==> src/rtl/retire_release_buffer.sv <==
// Retire-to-release staging FIFO: compacts up to 4 retired old-physical tags per cycle and drains up to 4 per cycle to the free list.
// Latency: a tag pushed at edge E is visible on the registered commit outputs after edge E+1 at the earliest.
// Backpressure: retireReady_o drops when fewer than 4 entries are free; holdRelease_i stalls draining; retires offered while not ready are dropped and flagged.
`ifndef SIZE_PHYSICAL_LOG
`define SIZE_PHYSICAL_LOG 7
`endif

module retire_release_buffer #(
  parameter int SIZE_PHYSICAL_LOG = `SIZE_PHYSICAL_LOG,
  parameter int DEPTH             = 16,
  parameter int DEPTH_LOG         = 4
) (
  input  logic                         clk,
  input  logic                         reset,
  input  logic                         retireValid0_i,
  input  logic                         retireValid1_i,
  input  logic                         retireValid2_i,
  input  logic                         retireValid3_i,
  input  logic [SIZE_PHYSICAL_LOG-1:0] retireReg0_i,
  input  logic [SIZE_PHYSICAL_LOG-1:0] retireReg1_i,
  input  logic [SIZE_PHYSICAL_LOG-1:0] retireReg2_i,
  input  logic [SIZE_PHYSICAL_LOG-1:0] retireReg3_i,
  input  logic                         holdRelease_i,
  output logic                         retireReady_o,
  output logic                         commitValid0_o,
  output logic                         commitValid1_o,
  output logic                         commitValid2_o,
  output logic                         commitValid3_o,
  output logic [SIZE_PHYSICAL_LOG-1:0] commitReg0_o,
  output logic [SIZE_PHYSICAL_LOG-1:0] commitReg1_o,
  output logic [SIZE_PHYSICAL_LOG-1:0] commitReg2_o,
  output logic [SIZE_PHYSICAL_LOG-1:0] commitReg3_o,
  output logic [DEPTH_LOG:0]           count_o,
  output logic                         overflowErr_o
);

  logic [3:0]                   rv;
  logic [SIZE_PHYSICAL_LOG-1:0] rr [4];

  logic [SIZE_PHYSICAL_LOG-1:0] mem [DEPTH];
  logic [DEPTH_LOG-1:0]         head;
  logic [DEPTH_LOG-1:0]         tail;
  logic [DEPTH_LOG:0]           count;
  logic                         overflow_err;

  logic                         ready;
  logic [2:0]                   off1, off2, off3;
  logic [2:0]                   push_num;
  logic [2:0]                   pop_num;
  logic [DEPTH_LOG-1:0]         wr_idx [4];
  logic [DEPTH_LOG-1:0]         rd_idx [4];

  logic                         cv [4];
  logic [SIZE_PHYSICAL_LOG-1:0] cr [4];

  assign rv    = {retireValid3_i, retireValid2_i, retireValid1_i, retireValid0_i};
  assign rr[0] = retireReg0_i;
  assign rr[1] = retireReg1_i;
  assign rr[2] = retireReg2_i;
  assign rr[3] = retireReg3_i;

  // Ready depends only on the registered occupancy so it never loops back through the retire inputs.
  assign ready = (count <= (DEPTH_LOG+1)'(DEPTH - 4));

  // Slot k lands at tail + (number of valid slots below k), which packs out gaps.
  always_comb begin
    off1     = {2'b00, rv[0]};
    off2     = off1 + {2'b00, rv[1]};
    off3     = off2 + {2'b00, rv[2]};
    push_num = ready ? (off3 + {2'b00, rv[3]}) : 3'd0;
    if (holdRelease_i) begin
      pop_num = 3'd0;
    end else if (count >= (DEPTH_LOG+1)'(4)) begin
      pop_num = 3'd4;
    end else begin
      pop_num = count[2:0];
    end
    wr_idx[0] = tail;
    wr_idx[1] = tail + DEPTH_LOG'(off1);
    wr_idx[2] = tail + DEPTH_LOG'(off2);
    wr_idx[3] = tail + DEPTH_LOG'(off3);
    for (int k = 0; k < 4; k++) begin
      rd_idx[k] = head + DEPTH_LOG'(k);
    end
  end

  // Storage array; only written when the whole 4-entry burst is guaranteed to fit.
  always_ff @(posedge clk) begin
    if (!reset && ready) begin
      for (int k = 0; k < 4; k++) begin
        if (rv[k]) begin
          mem[wr_idx[k]] <= rr[k];
        end
      end
    end
  end

  // Pointer and occupancy update; push and pop resolve in the same edge at any occupancy.
  always_ff @(posedge clk) begin
    if (reset) begin
      head  <= '0;
      tail  <= '0;
      count <= '0;
    end else begin
      head  <= head + DEPTH_LOG'(pop_num);
      tail  <= tail + DEPTH_LOG'(push_num);
      count <= count - (DEPTH_LOG+1)'(pop_num) + (DEPTH_LOG+1)'(push_num);
    end
  end

  // Sticky overflow flag: a retire offered while not ready is lost, so it is latched until reset.
  always_ff @(posedge clk) begin
    if (reset) begin
      overflow_err <= 1'b0;
    end else if (!ready && (|rv)) begin
      overflow_err <= 1'b1;
    end
  end

  // Registered release slots, always packed from slot 0, read from pre-edge storage.
  always_ff @(posedge clk) begin
    if (reset) begin
      for (int k = 0; k < 4; k++) begin
        cv[k] <= 1'b0;
        cr[k] <= '0;
      end
    end else begin
      for (int k = 0; k < 4; k++) begin
        if (k < int'(pop_num)) begin
          cv[k] <= 1'b1;
          cr[k] <= mem[rd_idx[k]];
        end else begin
          cv[k] <= 1'b0;
          cr[k] <= '0;
        end
      end
    end
  end

  assign retireReady_o  = ready;
  assign commitValid0_o = cv[0];
  assign commitValid1_o = cv[1];
  assign commitValid2_o = cv[2];
  assign commitValid3_o = cv[3];
  assign commitReg0_o   = cr[0];
  assign commitReg1_o   = cr[1];
  assign commitReg2_o   = cr[2];
  assign commitReg3_o   = cr[3];
  assign count_o        = count;
  assign overflowErr_o  = overflow_err;

endmodule

==> config.mk <==
export PLATFORM = ihp-sg13g2
export DESIGN_NAME = retire_release_buffer
export DESIGN_NICKNAME = d
export VERILOG_FILES = /design/src/rtl/retire_release_buffer.sv
export SDC_FILE = /design/constraint.sdc
export NUM_CORES = 1
export LEC_CHECK = 0
export ABC_AREA = 1
export BUFFER_PORTS_ARGS = -buffer_cell sg13g2_buf_2
export CAP_MARGIN = 25
export CORE_ASPECT_RATIO = 1.25
export CORE_MARGIN = 35
export CORE_UTILIZATION = 33
export DETAILED_ROUTE_END_ITERATION = 7
export GPL_TIMING_DRIVEN = 0
export PLACE_DENSITY_LB_ADDON = 0.3
export RECOVER_POWER = 25
export SYNTH_ARGS = -nofsm -noshare
export SYNTH_HDL_FRONTEND = slang
export SYNTH_SLANG_ARGS = --single-unit
==> constraint.sdc <==
create_clock -name clk -period 1.54 [get_ports clk]
set_input_delay 0.308 -clock clk [delete_from_list [all_inputs] [get_ports clk]]
set_output_delay 0.308 -clock clk [all_outputs]
set_load 0.005 [all_outputs]
==> impl_results.html, run 1 <==
<table>
<tr><th>Metric</th><th>Value</th></tr>
<tr><th colspan="2">Global route</th></tr>
<tr><td>Pin count of the biggest net entering global routing</td><td>17</td></tr>
<tr><td>Number of global-route vias before repair</td><td>16.0k</td></tr>
<tr><td>Global route overflow</td><td>0</td></tr>
<tr><td>Overall routing resource usage</td><td>9.75%</td></tr>
<tr><td>Global-route wire length before repair</td><td>126000 um</td></tr>
<tr><td>Number of antenna violations at the first check in global routing</td><td>0</td></tr>
<tr><th colspan="2">Clocking</th></tr>
<tr><td>CTS root buffer</td><td>sg13g2_buf_16</td></tr>
<tr><td>Number of clock buffers inserted by TritonCTS</td><td>49</td></tr>
<tr><td>Total clock sinks</td><td>158</td></tr>
<tr><td>H-tree level count</td><td>5</td></tr>
<tr><td>Quantity of hold-fixing buffers added after cts</td><td>0</td></tr>
<tr><td>CTS tree</td><td>done</td></tr>
<tr><td>Clock input transition at the sequential cells of the worst setup and hold paths</td><td>0.02 ns</td></tr>
<tr><td>Insertion delay of the later-clocked pin in the worst-skew pair</td><td>0.30 ns</td></tr>
<tr><td>Buffer depth of the longest clock path</td><td>3</td></tr>
<tr><th colspan="2">Route</th></tr>
<tr><td>1st-iter DRT viols</td><td>1773</td></tr>
<tr><td>Total vias in the final route</td><td>17.4k</td></tr>
<tr><td>Post-detailed-route DRC marker count</td><td>0</td></tr>
<tr><td>DRT antenna net count</td><td>0</td></tr>
<tr><td>Detail-routed via count per cell</td><td>6.61</td></tr>
<tr><td>Per-cell routed wire length</td><td>35.6 um</td></tr>
<tr><td>Wirelength, routed</td><td>93700 um</td></tr>
<tr><td>Metal4 routed wirelength</td><td>17400 um</td></tr>
<tr><td>Routed Metal2 length</td><td>38200 um</td></tr>
<tr><td>1st-pass router iterations</td><td>7</td></tr>
<tr><td>Metal3 Wirelength</td><td>37800 um</td></tr>
<tr><th colspan="2">Synth</th></tr>
<tr><td>Syn avg cell area</td><td>11.9 um^2</td></tr>
<tr><td>Total number of yosys warnings</td><td>1</td></tr>
<tr><td>Cells taking the most area after synthesis</td><td>sg13g2_dfrbpq_1 (32%), sg13g2_nand2_1 (14%), sg13g2_a21oi_1 (10%)</td></tr>
<tr><td>Top cell type by total area after synthesis</td><td>sg13g2_dfrbpq_1</td></tr>
<tr><td>Count of distinct cell types in the synthesized netlist</td><td>32</td></tr>
<tr><td>Number of synthesized register bits</td><td>158</td></tr>
<tr><td>Combined area of all synthesized cells</td><td>24500 um^2</td></tr>
<tr><td>Proportion of synthesized chip area in sequential cells</td><td>31.6%</td></tr>
<tr><td>Synthesized instance count</td><td>2066</td></tr>
<tr><td>Most instantiated flip-flop cell in the synthesis netlist</td><td>sg13g2_dfrbpq_1</td></tr>
<tr><td>Synth top area share</td><td>31.6%</td></tr>
<tr><th colspan="2">Worst setup path</th></tr>
<tr><td>Cell-by-cell listing of the critical path</td><td>buf_2 -&gt; buf_8 -&gt; inv_4 -&gt; buf_8 -&gt; nand2_2 -&gt; buf_8 -&gt; nor2_2 -&gt; nand2_2 -&gt; buf_1 -&gt; nor2_2 -&gt; buf_1 -&gt; nand2_2 -&gt; buf_8 -&gt; nand3_1 -&gt; buf_4 -&gt; buf_1 -&gt; nand3_1 -&gt; nand3_1</td></tr>
<tr><td>Critical path data arrival time</td><td>1.92 ns</td></tr>
<tr><td>Worst setup SP type</td><td>input port</td></tr>
<tr><td>Delay of the slowest critical-path stage</td><td>0.13 ns</td></tr>
<tr><td>Data required time of the critical path</td><td>1.71 ns</td></tr>
<tr><td>Cell at the slowest stage of the critical path</td><td>sg13g2_buf_2</td></tr>
<tr><td>Start point of the critical path</td><td>reset</td></tr>
<tr><td>Largest fanout of any net on the critical path</td><td>8</td></tr>
<tr><td>Endpoint kind of the worst setup timing path</td><td>flip-flop</td></tr>
<tr><td>R2r setup slk</td><td>-0.19 ns</td></tr>
<tr><td>Most frequent cell on the critical path</td><td>sg13g2_buf_8</td></tr>
<tr><td>Critical R2R Launch</td><td>count_o[1]$_SDFF_PP0_</td></tr>
<tr><td>Crit path kind</td><td>input port to flip-flop</td></tr>
<tr><th colspan="2">Power and ir drop</th></tr>
<tr><td>Leak Pwr</td><td>2680 nW</td></tr>
<tr><td>Worst vdd ir</td><td>21.6 mV</td></tr>
<tr><td>Ratio of total power to cell area</td><td>751 nW/um^2</td></tr>
<tr><td>Overall power consumption</td><td>0.0257 W</td></tr>
<tr><th colspan="2">STA</th></tr>
<tr><td>Least setup slack across all paths after layout</td><td>-0.216 ns</td></tr>
<tr><td>Peak clock frequency supported by timing</td><td>570 MHz</td></tr>
<tr><td>Count of final max-slew check failures</td><td>0</td></tr>
<tr><td>Transition time of the tightest slew-check pin</td><td>0.373 ns</td></tr>
<tr><td>Clock skew</td><td>0.0137 ns</td></tr>
<tr><td>RSZ-0062 raised after global routing</td><td>yes</td></tr>
<tr><td>Slew headroom</td><td>85.1%</td></tr>
<tr><td>Max-fanout violation count</td><td>1</td></tr>
<tr><td>Time the final worst path needs with I/O delays and setup</td><td>1.76 ns</td></tr>
<tr><td>Setup violators final</td><td>120</td></tr>
<tr><td>Ratio of final minimum period to clock period</td><td>114%</td></tr>
<tr><td>Hold Vio Cnt, Final</td><td>0</td></tr>
<tr><th colspan="2">Floorplanning</th></tr>
<tr><td>I/O Pins</td><td>74</td></tr>
<tr><td># rows</td><td>79</td></tr>
<tr><td>Die footprint</td><td>118000 um^2</td></tr>
<tr><td>Area of the core</td><td>72700 um^2</td></tr>
<tr><td>Well Taps</td><td>0</td></tr>
<tr><td>Overall die height</td><td>375 um</td></tr>
<tr><td>Die width</td><td>314 um</td></tr>
<tr><td>Initial core utilization</td><td>33.7%</td></tr>
<tr><th colspan="2">Final layout</th></tr>
<tr><td>Number of nets in the layout</td><td>2669</td></tr>
<tr><td>P&amp;R area growth vs syn</td><td>39.9%</td></tr>
<tr><td>Post-route core utilization</td><td>47.2%</td></tr>
<tr><td>Number of filler instances in the final layout</td><td>4350</td></tr>
<tr><td>Antenna Diode Count</td><td>0</td></tr>
<tr><td>Share of cells above drive strength 1</td><td>27.5%</td></tr>
<tr><th colspan="2">Run</th></tr>
<tr><td>Number of violations of the max-capacitance limit</td><td>0</td></tr>
<tr><th colspan="2">Min path</th></tr>
<tr><td>Worst Min Path Start</td><td>reset</td></tr>
<tr><td>Worst min-delay path class</td><td>input port to flip-flop</td></tr>
<tr><th colspan="2">Placed design</th></tr>
<tr><td>Sum of net half-perimeters after detailed placement</td><td>73100 um</td></tr>
<tr><td>Final GP Congestion</td><td>0.622</td></tr>
<tr><td>Number of buffers added on ports</td><td>42</td></tr>
<tr><th colspan="2">Status</th></tr>
<tr><td>Violations in the final reports</td><td>fanout limit, setup timing</td></tr>
<tr><td>Run status</td><td>complete, but fails checks</td></tr>
</table>
-- layout make-up --
type / instances / area [um^2] / area share (%)
buffer: 164 / 2400 / 7.00
clock buffer: 49 / 2220 / 6.49
clock inverter: 2 / 10.9 / 0.0318
inverter: 157 / 1060 / 3.08
multi-input combinational: 1547 / 14700 / 42.8
sequential: 158 / 7750 / 22.6
tie: 158 / 1150 / 3.35
timing repair buffer: 399 / 5030 / 14.7
-- metal layers --
layer / part of all wire, % / GRT usage (%)
Metal2: 41 / 21.9
Metal3: 40 / 14.5
Metal4: 19 / 3.66
Metal5: 0.34 / 0
-- per-stage QoR --
step | TNS, ns | area [um^2] | worst slack, ns | std cells | hold WS [ns]
after floorplan | -8.16 | 25700 | -0.108 | 2223 | 0.269
after global placement | -56.84 | 26100 | -0.593 | 2265 | 0.274
after detailed placement | -137.48 | 26900 | -1.28 | 2371 | 0.285
after CTS | -10.64 | 32200 | -0.175 | 2560 | 0.195
after global routing | -22.68 | 34300 | -0.296 | 2634 | 0.206
final | -14.30 | 34300 | -0.216 | 2634 | 0.255
-- placed cells by master (no fill, tap or decap), drive strengths merged, types with 31 or more instances in the layout --
master  synthesis  layout
buf           203     612
nand2         552     552
a21oi         271     271
o21ai         199     199
nand3         161     161
nor2          160     160
inv           157     159
tiehi           1     158
dfrbpq        158     158
a22oi          43      43
nor2b          33      33
a221oi         31      31
-- flip-flops by register name, summed over array words and instances, names as in the netlist --
register       count
head               4
tail               4
cr                28
overflowErr_o      1
count_o            5
mem              112
cv                 4
-- path summary, 6_finish.rpt --
check,depth (start not counted),end
max,18,mem[4][2]$_DFFE_PP_
min,2,head[0]$_SDFF_PP0_
max reg2reg,17,mem[4][2]$_DFFE_PP_
min reg2reg,2,overflowErr_o$_SDFFE_PP0P_
-- power by group --
| group | switching [W] | internal, W | total (W) |
|---|---|---|---|
| logic | 0.00629 | 0.00448 | 0.0108 |
| clock network | 0.00174 | 0.00461 | 0.00635 |
| registers | 0.000885 | 0.00773 | 0.00861 |
-- cell usage after synthesis, types with 16 or more instances --
master and count:
sg13g2_buf_2 41, sg13g2_nand2_1 481, sg13g2_nor2b_1 16, sg13g2_nor2b_2 17
sg13g2_nand3_1 161, sg13g2_buf_8 19, sg13g2_a21oi_1 271, sg13g2_nor2_2 25
sg13g2_inv_1 133, sg13g2_buf_4 39, sg13g2_nor2_1 135, sg13g2_nand2_2 71
sg13g2_nand2b_1 27, sg13g2_dfrbpq_1 158, sg13g2_xnor2_1 17, sg13g2_inv_2 16
sg13g2_o21ai_1 199, sg13g2_a22oi_1 43, sg13g2_buf_1 104, sg13g2_a221oi_1 31
-- worst max-delay path: cells and delay by family --
kind	cells	cell delay, ns
buffers and inverters	10	0.98
and+or+nand+nor	8	0.62
-- cell families (layout without fill, tap and decap cells) --
group	after synthesis	after routing	synth area share, %
mux	7	7	0.519
buf+inv	360	771	12.6
simple gates	967	967	32.5
compound gates	553	553	21.6
xor+xnor	20	20	1.19
flops	158	158	31.6
other cells	1	158	0.0296
-- repair_timing --
action                     CTS  global route
gates resized for setup    387           249
pin swaps                  110           163
setup buffers              157           107
setup endpoints to repair  148           150
Note: power is estimated with default switching activity, not from simulation.
==> run 2: changes to the inputs <==
--- a/config.mk
+++ b/config.mk
@@ -13,8 +13,9 @@
 export CORE_UTILIZATION = 33
 export DETAILED_ROUTE_END_ITERATION = 7
 export GPL_TIMING_DRIVEN = 0
+export HOLD_SLACK_MARGIN = 0.06
 export PLACE_DENSITY_LB_ADDON = 0.3
-export RECOVER_POWER = 25
+export RECOVER_POWER = 100
 export SYNTH_ARGS = -nofsm -noshare
 export SYNTH_HDL_FRONTEND = slang
 export SYNTH_SLANG_ARGS = --single-unit
==> constraint.sdc (replaced) <==
create_clock -name clk -period 1.54 [get_ports clk]
set_input_delay 0.077 -clock clk [delete_from_list [all_inputs] [get_ports clk]]
set_output_delay 0.077 -clock clk [all_outputs]
set_load 0.005 [all_outputs]
==> impl_results.html, run 2 (same netlist as run 1, synthesis figures left out) <==
<table>
<tr><th>Metric</th><th>Value</th></tr>
<tr><th colspan="2">Floorplanning</th></tr>
<tr><td>Overall die height</td><td>375 um (unchanged)</td></tr>
<tr><td>I/O Pins</td><td>74 (unchanged)</td></tr>
<tr><td>Initial core utilization</td><td>33.7% (unchanged)</td></tr>
<tr><td>Well Taps</td><td>0 (unchanged)</td></tr>
<tr><td>Area of the core</td><td>72700 um^2 (unchanged)</td></tr>
<tr><td># rows</td><td>79 (unchanged)</td></tr>
<tr><td>Die footprint</td><td>118000 um^2 (unchanged)</td></tr>
<tr><td>Die width</td><td>314 um (unchanged)</td></tr>
<tr><th colspan="2">STA</th></tr>
<tr><td>Count of final max-slew check failures</td><td>0 (unchanged)</td></tr>
<tr><td>Max-fanout violation count</td><td>1 (unchanged)</td></tr>
<tr><td>Peak clock frequency supported by timing</td><td>560 MHz (-1.6%)</td></tr>
<tr><td>Clock skew</td><td>0.0299 ns (+0.0162 ns)</td></tr>
<tr><td>Worst hold margin</td><td>0.101 ns (-0.154 ns)</td></tr>
<tr><td>Slew headroom</td><td>85.4% (+0.25 points)</td></tr>
<tr><td>Transition time of the tightest slew-check pin</td><td>0.367 ns (-0.00621 ns)</td></tr>
<tr><td>Ratio of final minimum period to clock period</td><td>116% (+1.9 points)</td></tr>
<tr><td>Setup violators final</td><td>121 (+0.83%)</td></tr>
<tr><td>Hold Vio Cnt, Final</td><td>0 (unchanged)</td></tr>
<tr><td>RSZ-0062 raised after global routing</td><td>yes</td></tr>
<tr><td>Least setup slack across all paths after layout</td><td>-0.245 ns (-0.0287 ns)</td></tr>
<tr><td>Time the final worst path needs with I/O delays and setup</td><td>1.78 ns (+0.0287 ns)</td></tr>
<tr><th colspan="2">Final layout</th></tr>
<tr><td>P&amp;R area growth vs syn</td><td>36.6%</td></tr>
<tr><td>Max reg flops</td><td>112 (unchanged)</td></tr>
<tr><td>Most common cell after layout, fill and taps aside</td><td>sg13g2_nand2_1</td></tr>
<tr><td>Share of cells above drive strength 1</td><td>26.1% (-1.4 points)</td></tr>
<tr><td>Antenna Diode Count</td><td>0 (unchanged)</td></tr>
<tr><td>Number of filler instances in the final layout</td><td>4423 (+1.7%)</td></tr>
<tr><td>Top library cells by usage in the layout, fill and taps aside</td><td>sg13g2_nand2_1 (406), sg13g2_buf_1 (258), sg13g2_o21ai_1 (199)</td></tr>
<tr><td>Number of nets in the layout</td><td>2618 (-1.9%)</td></tr>
<tr><th colspan="2">Power and ir drop</th></tr>
<tr><td>Internal power of the cells</td><td>0.0165 W (-2.0%)</td></tr>
<tr><td>Ratio of total power to cell area</td><td>754 nW/um^2 (+0.40%)</td></tr>
<tr><td>Leak Pwr</td><td>2710 nW (+1.2%)</td></tr>
<tr><td>Clock network power share</td><td>25.2% (+0.5 points)</td></tr>
<tr><td>Switching fraction of total power</td><td>34.7% (+0.042 points)</td></tr>
<tr><td>Sw power</td><td>0.00875 W (-1.8%)</td></tr>
<tr><td>Portion of total power attributed to sequential cells</td><td>34.1% (+0.6 points)</td></tr>
<tr><td>Logic pwr share</td><td>40.7% (-1.2 points)</td></tr>
<tr><td>Worst vdd ir</td><td>11.5 mV (-47%)</td></tr>
<tr><th colspan="2">Global route</th></tr>
<tr><td>Number of antenna violations at the first check in global routing</td><td>0 (unchanged)</td></tr>
<tr><td>Overall routing resource usage</td><td>9.76% (about the same)</td></tr>
<tr><td>Number of global-route vias before repair</td><td>15.9k (-0.65%)</td></tr>
<tr><td>Global-route wire length before repair</td><td>127000 um (about the same)</td></tr>
<tr><td>Pin count of the biggest net entering global routing</td><td>17 (unchanged)</td></tr>
<tr><td>Global route overflow</td><td>0 (unchanged)</td></tr>
<tr><th colspan="2">Route</th></tr>
<tr><td>Wirelength, routed</td><td>91700 um (-2.1%)</td></tr>
<tr><td>Detail-routed via count per cell</td><td>6.66 (+0.72%)</td></tr>
<tr><td>Per-cell routed wire length</td><td>35.5 um (-0.21%)</td></tr>
<tr><td>1st-pass router iterations</td><td>5 (-2)</td></tr>
<tr><td>DRT antenna net count</td><td>0 (unchanged)</td></tr>
<tr><td>1st-iter DRT viols</td><td>2053 (+16%)</td></tr>
<tr><td>Post-detailed-route DRC marker count</td><td>0 (unchanged)</td></tr>
<tr><td>Total vias in the final route</td><td>17.2k (-1.2%)</td></tr>
<tr><th colspan="2">Worst setup path</th></tr>
<tr><td>Data required time of the critical path</td><td>1.73 ns (+0.02 ns)</td></tr>
<tr><td>Number of cells on the worst reg-to-reg path</td><td>17 (unchanged)</td></tr>
<tr><td>Critical path data arrival time</td><td>1.97 ns (+0.05 ns)</td></tr>
<tr><td>Delay of the slowest critical-path stage</td><td>0.19 ns (+0.06 ns)</td></tr>
<tr><td>Largest delay share family, worst path</td><td>simple AND/OR/NAND/NOR gates</td></tr>
<tr><td>Largest fanout of any net on the critical path</td><td>6 (-2)</td></tr>
<tr><td>Crit path kind</td><td>flip-flop to flip-flop</td></tr>
<tr><td>Total stage count of the critical path</td><td>17 (-1)</td></tr>
<tr><td>Cell at the slowest stage of the critical path</td><td>sg13g2_nor2b_2</td></tr>
<tr><td>Worst setup SP type</td><td>flip-flop</td></tr>
<tr><td>Endpoint kind of the worst setup timing path</td><td>flip-flop</td></tr>
<tr><td>Worst path buffer plus inverter count</td><td>8 (-2)</td></tr>
<tr><td>Cell-by-cell listing of the critical path</td><td>buf_8 -&gt; inv_8 -&gt; o21ai_1 -&gt; buf_1 -&gt; nand3_1 -&gt; buf_1 -&gt; xnor2_1 -&gt; inv_1 -&gt; nor2_2 -&gt; inv_2 -&gt; nor2_2 -&gt; buf_16 -&gt; nor3_2 -&gt; nor2b_2 -&gt; buf_8 -&gt; nand2_2 -&gt; nand3_1</td></tr>
<tr><th colspan="2">Clocking</th></tr>
<tr><td>Clock input transition at the sequential cells of the worst setup and hold paths</td><td>0.02 ns (about the same)</td></tr>
<tr><td>Number of clock buffers inserted by TritonCTS</td><td>49 (unchanged)</td></tr>
<tr><td>H-tree level count</td><td>5 (unchanged)</td></tr>
<tr><td>CTS tree</td><td>done</td></tr>
<tr><td>CTS root buffer</td><td>sg13g2_buf_16</td></tr>
<tr><td>Total clock sinks</td><td>158 (unchanged)</td></tr>
<tr><td>Insertion delay of the later-clocked pin in the worst-skew pair</td><td>0.31 ns (about the same)</td></tr>
<tr><td>Buffer depth of the longest clock path</td><td>3 (unchanged)</td></tr>
<tr><th colspan="2">Placed design</th></tr>
<tr><td>Sum of net half-perimeters after detailed placement</td><td>73000 um (about the same)</td></tr>
<tr><td>Number of buffers added on ports</td><td>42 (unchanged)</td></tr>
<tr><td>Post-place setup slack</td><td>-0.985 ns (+0.299 ns)</td></tr>
<tr><td>Final GP Congestion</td><td>0.637 (+2.3%)</td></tr>
<tr><th colspan="2">Min path</th></tr>
<tr><td>Worst min-delay path class</td><td>input port to flip-flop</td></tr>
<tr><td>Number of instances on the worst hold path</td><td>5 (+3)</td></tr>
<tr><th colspan="2">Status</th></tr>
<tr><td>Run status</td><td>complete, but fails checks</td></tr>
<tr><td>Violations in the final reports</td><td>fanout limit, setup timing</td></tr>
<tr><th colspan="2">Run</th></tr>
<tr><td>Number of violations of the max-capacitance limit</td><td>0 (unchanged)</td></tr>
</table>
-- run 2: changes by cell type in the layout (fill, tap and decap cells not counted), moves of 3 or more --
cell            previous run  this run
sg13g2_a21oi_1           173       193
sg13g2_buf_16             77        69
sg13g2_nand2_1           420       406
sg13g2_buf_2             113        86
sg13g2_a21oi_2            98        78
sg13g2_nand2_2           132       146
sg13g2_nor2b_2            24        21
sg13g2_nor2b_1             9        12
sg13g2_buf_1             273       258
sg13g2_inv_2              26        21
sg13g2_inv_1             114       119
-- run 2: final cells by class --
class | instances | area (um^2) | area share (%)
Buffer | 166 | 2280 | 6.83
Clock buffer | 49 | 2220 | 6.64
Clock inverter | 2 | 10.9 | 0.0325
Inverter | 157 | 1050 | 3.15
Multi-Input combinational cell | 1547 | 14600 | 43.6
Sequential cell | 158 | 7750 | 23.2
Tie cell | 158 | 1150 | 3.43
Timing Repair Buffer | 346 | 4410 | 13.2
-- run 2: timing repair --
item | in CTS | in global routing
gates cloned | 0 | 0
setup endpoints to repair | 148 | 144
hold buffers | 1 | 0
setup buffers | 139 | 66
pin swaps | 132 | 118
gates resized for setup | 446 | 142
hold endpoints to repair | 2 | 0
-- run 2: path summary, 6_finish.rpt --
kind,startpoint,end,slack (ns)
max,tail[0]$_SDFF_PP0_,mem[3][5]$_DFFE_PP_,-0.24
min,retireValid0_i,overflowErr_o$_SDFFE_PP0P_,0.10
max reg2reg,tail[0]$_SDFF_PP0_,mem[3][5]$_DFFE_PP_,-0.24
min reg2reg,overflowErr_o$_SDFFE_PP0P_,overflowErr_o$_SDFFE_PP0P_,0.28
-- run 2: routing by layer --
metal / up-vias / global-route usage (%) / wire (um)
Metal1: 7801 / - / -
Metal2: 7804 / 22.1 / 37600
Metal3: 1499 / 14.7 / 37800
Metal4: 91 / 3.21 / 16000
Metal5: - / 0 / 274
-- run 2: power groups by stage --
stage | Combinational, W | Clock, W | Sequential [W]
final | 0.0103 | 0.00637 | 0.00861
after CTS | 0.00956 | 0.00640 | 0.00858
after global placement | 0.00791 | 0 | 0.00858
after detailed placement | 0.00834 | 0 | 0.00858
after global routing | 0.0110 | 0.00661 | 0.00872
after floorplan | 0.00553 | 0 | 0.00821
-- run 2: worst register-to-register path, stage delays in order (launching register included) --
cell and delay (ns):
sg13g2_dfrbpq_1 0.18, sg13g2_buf_8 0.09, sg13g2_inv_8 0.02, sg13g2_o21ai_1 0.12
sg13g2_buf_1 0.10, sg13g2_nand3_1 0.12, sg13g2_buf_1 0.11, sg13g2_xnor2_1 0.11
sg13g2_inv_1 0.05, sg13g2_nor2_2 0.05, sg13g2_inv_2 0.04, sg13g2_nor2_2 0.07
sg13g2_buf_16 0.09, sg13g2_nor3_2 0.15, sg13g2_nor2b_2 0.19, sg13g2_buf_8 0.11
sg13g2_nand2_2 0.04, sg13g2_nand3_1 0.04
-- run 2: per-stage QoR --
| stage | util, % | TNS, ns | power [W] | std cells | instance area [um^2] |
|---|---|---|---|---|---|
| 4_1_cts | 44.6 | -11.62 | 0.0245 | 2536 | 32400 |
| 3_5_place_dp | 36.9 | -108.08 | 0.0169 | 2371 | 26800 |
| 6_report | 46.1 | -17.09 | 0.0252 | 2583 | 33500 |
| 3_3_place_gp | 35.8 | -39.30 | 0.0165 | 2265 | 26000 |
| 5_1_grt | 46.1 | -30.86 | 0.0263 | 2583 | 33500 |
| 2_1_floorplan | - | 0 | 0.0137 | 2223 | 25600 |
==> run 3: changes to the inputs <==
--- a/config.mk
+++ b/config.mk
@@ -16,6 +16,7 @@
 export HOLD_SLACK_MARGIN = 0.06
 export PLACE_DENSITY_LB_ADDON = 0.3
 export RECOVER_POWER = 100
+export REMOVE_ABC_BUFFERS = 1
 export SYNTH_ARGS = -nofsm -noshare
 export SYNTH_HDL_FRONTEND = slang
 export SYNTH_SLANG_ARGS = --single-unit
==> impl_results.html, run 3 (same netlist as run 1, synthesis figures left out) <==
<table>
<tr><th>Metric</th><th>Value</th></tr>
<tr><th colspan="2">Clocking</th></tr>
<tr><td>Total clock sinks</td><td>158 (unchanged)</td></tr>
<tr><td>Insertion delay of the later-clocked pin in the worst-skew pair</td><td>0.30 ns (about the same)</td></tr>
<tr><td>Clock input transition at the sequential cells of the worst setup and hold paths</td><td>0.02 ns (about the same)</td></tr>
<tr><td>Buffer depth of the longest clock path</td><td>3 (unchanged)</td></tr>
<tr><td>H-tree level count</td><td>5 (unchanged)</td></tr>
<tr><td>CTS tree</td><td>done</td></tr>
<tr><td>CTS root buffer</td><td>sg13g2_buf_16</td></tr>
<tr><td>Number of clock buffers inserted by TritonCTS</td><td>49 (unchanged)</td></tr>
<tr><th colspan="2">Min path</th></tr>
<tr><td>Number of instances on the worst hold path</td><td>3 (-2)</td></tr>
<tr><td>Hold Path Sink</td><td>tail[3]$_SDFF_PP0_</td></tr>
<tr><td>Worst min-delay path class</td><td>input port to flip-flop</td></tr>
<tr><td>Worst Min Path Start</td><td>reset</td></tr>
<tr><th colspan="2">STA</th></tr>
<tr><td>Slew headroom</td><td>84.3% (-1.1 points)</td></tr>
<tr><td>Clock skew</td><td>0.00839 ns (-0.0216 ns)</td></tr>
<tr><td>Count of final max-slew check failures</td><td>0 (unchanged)</td></tr>
<tr><td>Ratio of final minimum period to clock period</td><td>110% (-6.0 points)</td></tr>
<tr><td>RSZ-0062 raised after global routing</td><td>yes</td></tr>
<tr><td>Max-fanout violation count</td><td>1 (unchanged)</td></tr>
<tr><td>Peak clock frequency supported by timing</td><td>591 MHz (+5.5%)</td></tr>
<tr><td>Worst hold margin</td><td>0.114 ns (+0.0125 ns)</td></tr>
<tr><td>Setup TNS</td><td>-8.03 ns (+9.06 ns)</td></tr>
<tr><td>Transition time of the tightest slew-check pin</td><td>0.395 ns (+0.0281 ns)</td></tr>
<tr><td>Hold Vio Cnt, Final</td><td>0 (unchanged)</td></tr>
<tr><td>Setup violators final</td><td>118 (-2.5%)</td></tr>
<tr><td>Time the final worst path needs with I/O delays and setup</td><td>1.69 ns (-0.0925 ns)</td></tr>
<tr><td>Least setup slack across all paths after layout</td><td>-0.152 ns (+0.0925 ns)</td></tr>
<tr><th colspan="2">Placed design</th></tr>
<tr><td>Final GP Congestion</td><td>0.553 (-13%)</td></tr>
<tr><td>Sum of net half-perimeters after detailed placement</td><td>66600 um (-8.8%)</td></tr>
<tr><td>Post-place setup slack</td><td>-1.19 ns (-0.205 ns)</td></tr>
<tr><td>Placed cells</td><td>2258 (-4.8%)</td></tr>
<tr><td>Number of buffers added on ports</td><td>73 (+74%)</td></tr>
<tr><th colspan="2">Floorplanning</th></tr>
<tr><td>Area of the core</td><td>72700 um^2 (unchanged)</td></tr>
<tr><td>Initial core utilization</td><td>33.7% (unchanged)</td></tr>
<tr><td>Overall die height</td><td>375 um (unchanged)</td></tr>
<tr><td>I/O Pins</td><td>74 (unchanged)</td></tr>
<tr><td>Die footprint</td><td>118000 um^2 (unchanged)</td></tr>
<tr><td># rows</td><td>79 (unchanged)</td></tr>
<tr><td>Well Taps</td><td>0 (unchanged)</td></tr>
<tr><td>Die width</td><td>314 um (unchanged)</td></tr>
<tr><th colspan="2">Route</th></tr>
<tr><td>Wirelength, routed</td><td>85400 um (-6.8%)</td></tr>
<tr><td>1st-pass router iterations</td><td>5 (unchanged)</td></tr>
<tr><td>DRT antenna net count</td><td>0 (unchanged)</td></tr>
<tr><td>Post-detailed-route DRC marker count</td><td>0 (unchanged)</td></tr>
<tr><td>Detail-routed via count per cell</td><td>6.46 (-3.0%)</td></tr>
<tr><td>Total vias in the final route</td><td>16.4k (-4.8%)</td></tr>
<tr><td>Per-cell routed wire length</td><td>33.7 um (-4.9%)</td></tr>
<tr><td>1st-iter DRT viols</td><td>1905 (-7.2%)</td></tr>
<tr><th colspan="2">Final layout</th></tr>
<tr><td>Number of nets in the layout</td><td>2568 (-1.9%)</td></tr>
<tr><td>Non-filler instance count after layout</td><td>2533 (-1.9%)</td></tr>
<tr><td>Share of cells above drive strength 1</td><td>22.7% (-3.4 points)</td></tr>
<tr><td>P&amp;R area growth vs syn</td><td>29.4%</td></tr>
<tr><td>Top library cells by usage in the layout, fill and taps aside</td><td>sg13g2_nand2_1 (428), sg13g2_a21oi_1 (234), sg13g2_buf_1 (231)</td></tr>
<tr><td>Max reg flops</td><td>112 (unchanged)</td></tr>
<tr><td>Most common cell after layout, fill and taps aside</td><td>sg13g2_nand2_1</td></tr>
<tr><td>Number of filler instances in the final layout</td><td>4580 (+3.5%)</td></tr>
<tr><td>Antenna Diode Count</td><td>0 (unchanged)</td></tr>
<tr><th colspan="2">Worst setup path</th></tr>
<tr><td>Endpoint kind of the worst setup timing path</td><td>flip-flop</td></tr>
<tr><td>Delay of the slowest critical-path stage</td><td>0.21 ns (+0.02 ns)</td></tr>
<tr><td>Number of cells on the worst reg-to-reg path</td><td>14 (-3)</td></tr>
<tr><td>R2R Path End</td><td>mem[6][0]$_DFFE_PP_</td></tr>
<tr><td>Crit path kind</td><td>flip-flop to flip-flop</td></tr>
<tr><td>Most frequent cell on the critical path</td><td>sg13g2_nand3_1</td></tr>
<tr><td>Critical R2R Launch</td><td>count_o[0]$_SDFF_PP0_</td></tr>
<tr><td>Cell-by-cell listing of the critical path</td><td>inv_4 -&gt; a21oi_2 -&gt; nor2_2 -&gt; nand2_2 -&gt; buf_8 -&gt; inv_8 -&gt; nand3_1 -&gt; nor2_2 -&gt; nand2_2 -&gt; buf_1 -&gt; nand3_1 -&gt; buf_4 -&gt; nand3_1 -&gt; nand3_1</td></tr>
<tr><td>Critical path data arrival time</td><td>1.86 ns (-0.11 ns)</td></tr>
<tr><td>Worst path buffer plus inverter count</td><td>5 (-3)</td></tr>
<tr><td>Cell at the slowest stage of the critical path</td><td>sg13g2_nand3_1</td></tr>
<tr><td>R2r setup slk</td><td>-0.15 ns (+0.09 ns)</td></tr>
<tr><td>Largest delay share family, worst path</td><td>simple AND/OR/NAND/NOR gates</td></tr>
<tr><td>Largest fanout of any net on the critical path</td><td>8 (+2)</td></tr>
<tr><td>Worst setup SP type</td><td>flip-flop</td></tr>
<tr><td>Data required time of the critical path</td><td>1.71 ns (-0.02 ns)</td></tr>
<tr><th colspan="2">Global route</th></tr>
<tr><td>Overall routing resource usage</td><td>9.19% (-0.56 points)</td></tr>
<tr><td>Number of global-route vias before repair</td><td>15.0k (-5.5%)</td></tr>
<tr><td>Global route overflow</td><td>0 (unchanged)</td></tr>
<tr><td>Number of antenna violations at the first check in global routing</td><td>0 (unchanged)</td></tr>
<tr><td>Global-route wire length before repair</td><td>120000 um (-5.6%)</td></tr>
<tr><td>Pin count of the biggest net entering global routing</td><td>17 (unchanged)</td></tr>
<tr><th colspan="2">Power and ir drop</th></tr>
<tr><td>Worst vdd ir</td><td>20.4 mV (+78%)</td></tr>
<tr><td>Leak Pwr</td><td>2760 nW (+1.8%)</td></tr>
<tr><td>Ratio of total power to cell area</td><td>775 nW/um^2 (+2.8%)</td></tr>
<tr><th colspan="2">Run</th></tr>
<tr><td>Number of violations of the max-capacitance limit</td><td>0 (unchanged)</td></tr>
<tr><th colspan="2">Status</th></tr>
<tr><td>Violations in the final reports</td><td>fanout limit, setup timing</td></tr>
<tr><td>Run status</td><td>complete, but fails checks</td></tr>
</table>
==> run 3: cell types whose count changed in the layout (fill, tap and decap cells not counted), moves of 5 or more <==
| cell | previous run | this run |
|---|---|---|
| sg13g2_nor2b_2 | 21 | 26 |
| sg13g2_dlygate4sd3_1 | 1 | 14 |
| sg13g2_buf_8 | 109 | 55 |
| sg13g2_a21oi_1 | 193 | 234 |
| sg13g2_buf_1 | 258 | 231 |
| sg13g2_nor2b_1 | 12 | 7 |
| sg13g2_buf_16 | 69 | 59 |
| sg13g2_inv_2 | 21 | 16 |
| sg13g2_nand2_2 | 146 | 124 |
| sg13g2_nand2_1 | 406 | 428 |
| sg13g2_a21oi_2 | 78 | 37 |
| sg13g2_buf_2 | 86 | 113 |
==> run 3: layout make-up <==
| type | instances | area [um^2] | area share [%] |
|---|---|---|---|
| Sequential cell | 158 | 7760 | 24.5 |
| Tie cell | 158 | 1150 | 3.62 |
| Clock buffer | 49 | 2220 | 7.01 |
| Clock inverter | 2 | 10.9 | 0.0343 |
| Timing Repair Buffer | 462 | 5250 | 16.5 |
| Inverter | 157 | 1050 | 3.30 |
| Multi-Input combinational cell | 1547 | 14300 | 45.0 |
==> run 3: tightest hold or removal path, stage by stage <==
cell and delay (ns):
sg13g2_buf_2 0.06, sg13g2_buf_2 0.17, sg13g2_nor2_1 0.07
==> run 3: what timing repair did <==
action                                  CTS  global route
endpoints found under the setup margin  151           146
gates resized for setup                 334            64
hold buffers                             14             0
setup buffers                           169            57
pin swaps                               140            71
hold endpoints to repair                 28             0
==> run 3: routing by layer <==
layer / vias to the layer above / routed length, um / global-route usage (%)
Metal4: 81 / 14700 / 3.18
Metal3: 1277 / 34600 / 13.6
Metal5: - / 879 / 0.0873
Metal2: 7311 / 35300 / 20.8
Metal1: 7694 / - / -
==> run 3: power by group <==
| part | switching (W) | total, W | internal (W) |
|---|---|---|---|
| clock | 0.00180 | 0.00641 | 0.00461 |
| combinational | 0.00579 | 0.00959 | 0.00380 |
| sequential | 0.000854 | 0.00859 | 0.00773 |
| total | 0.00844 | 0.0246 | 0.0161 |
==> run 3: through the flow <==
stage / total power [W] / instance area, um^2 / util, %
global placement: 0.0159 / 24200 / 33.2
finish: 0.0246 / 31700 / 43.6
global route: 0.0257 / 31700 / 43.6
floorplan: 0.0133 / 23500 / -
CTS: 0.0241 / 31100 / 42.8
detailed placement: 0.0162 / 25400 / 34.9
==> run 3: how the worst max path moves through the flow <==
stage                                      end  slack (ns)  cells past startpoint                   from
after floorplan            cr[3][0]$_SDFF_PP0_       -3.18                      9     head[0]$_SDFF_PP0_
after global placement     cr[3][6]$_SDFF_PP0_       -4.72                      9     head[0]$_SDFF_PP0_
after detailed placement   cr[3][6]$_SDFF_PP0_       -1.19                     18     head[0]$_SDFF_PP0_
after CTS                 mem[14][4]$_DFFE_PP_       -0.15                     15  count_o[0]$_SDFF_PP0_
after global routing       mem[6][5]$_DFFE_PP_       -0.24                     15  count_o[0]$_SDFF_PP0_
final                      mem[6][0]$_DFFE_PP_       -0.15                     14  count_o[0]$_SDFF_PP0_
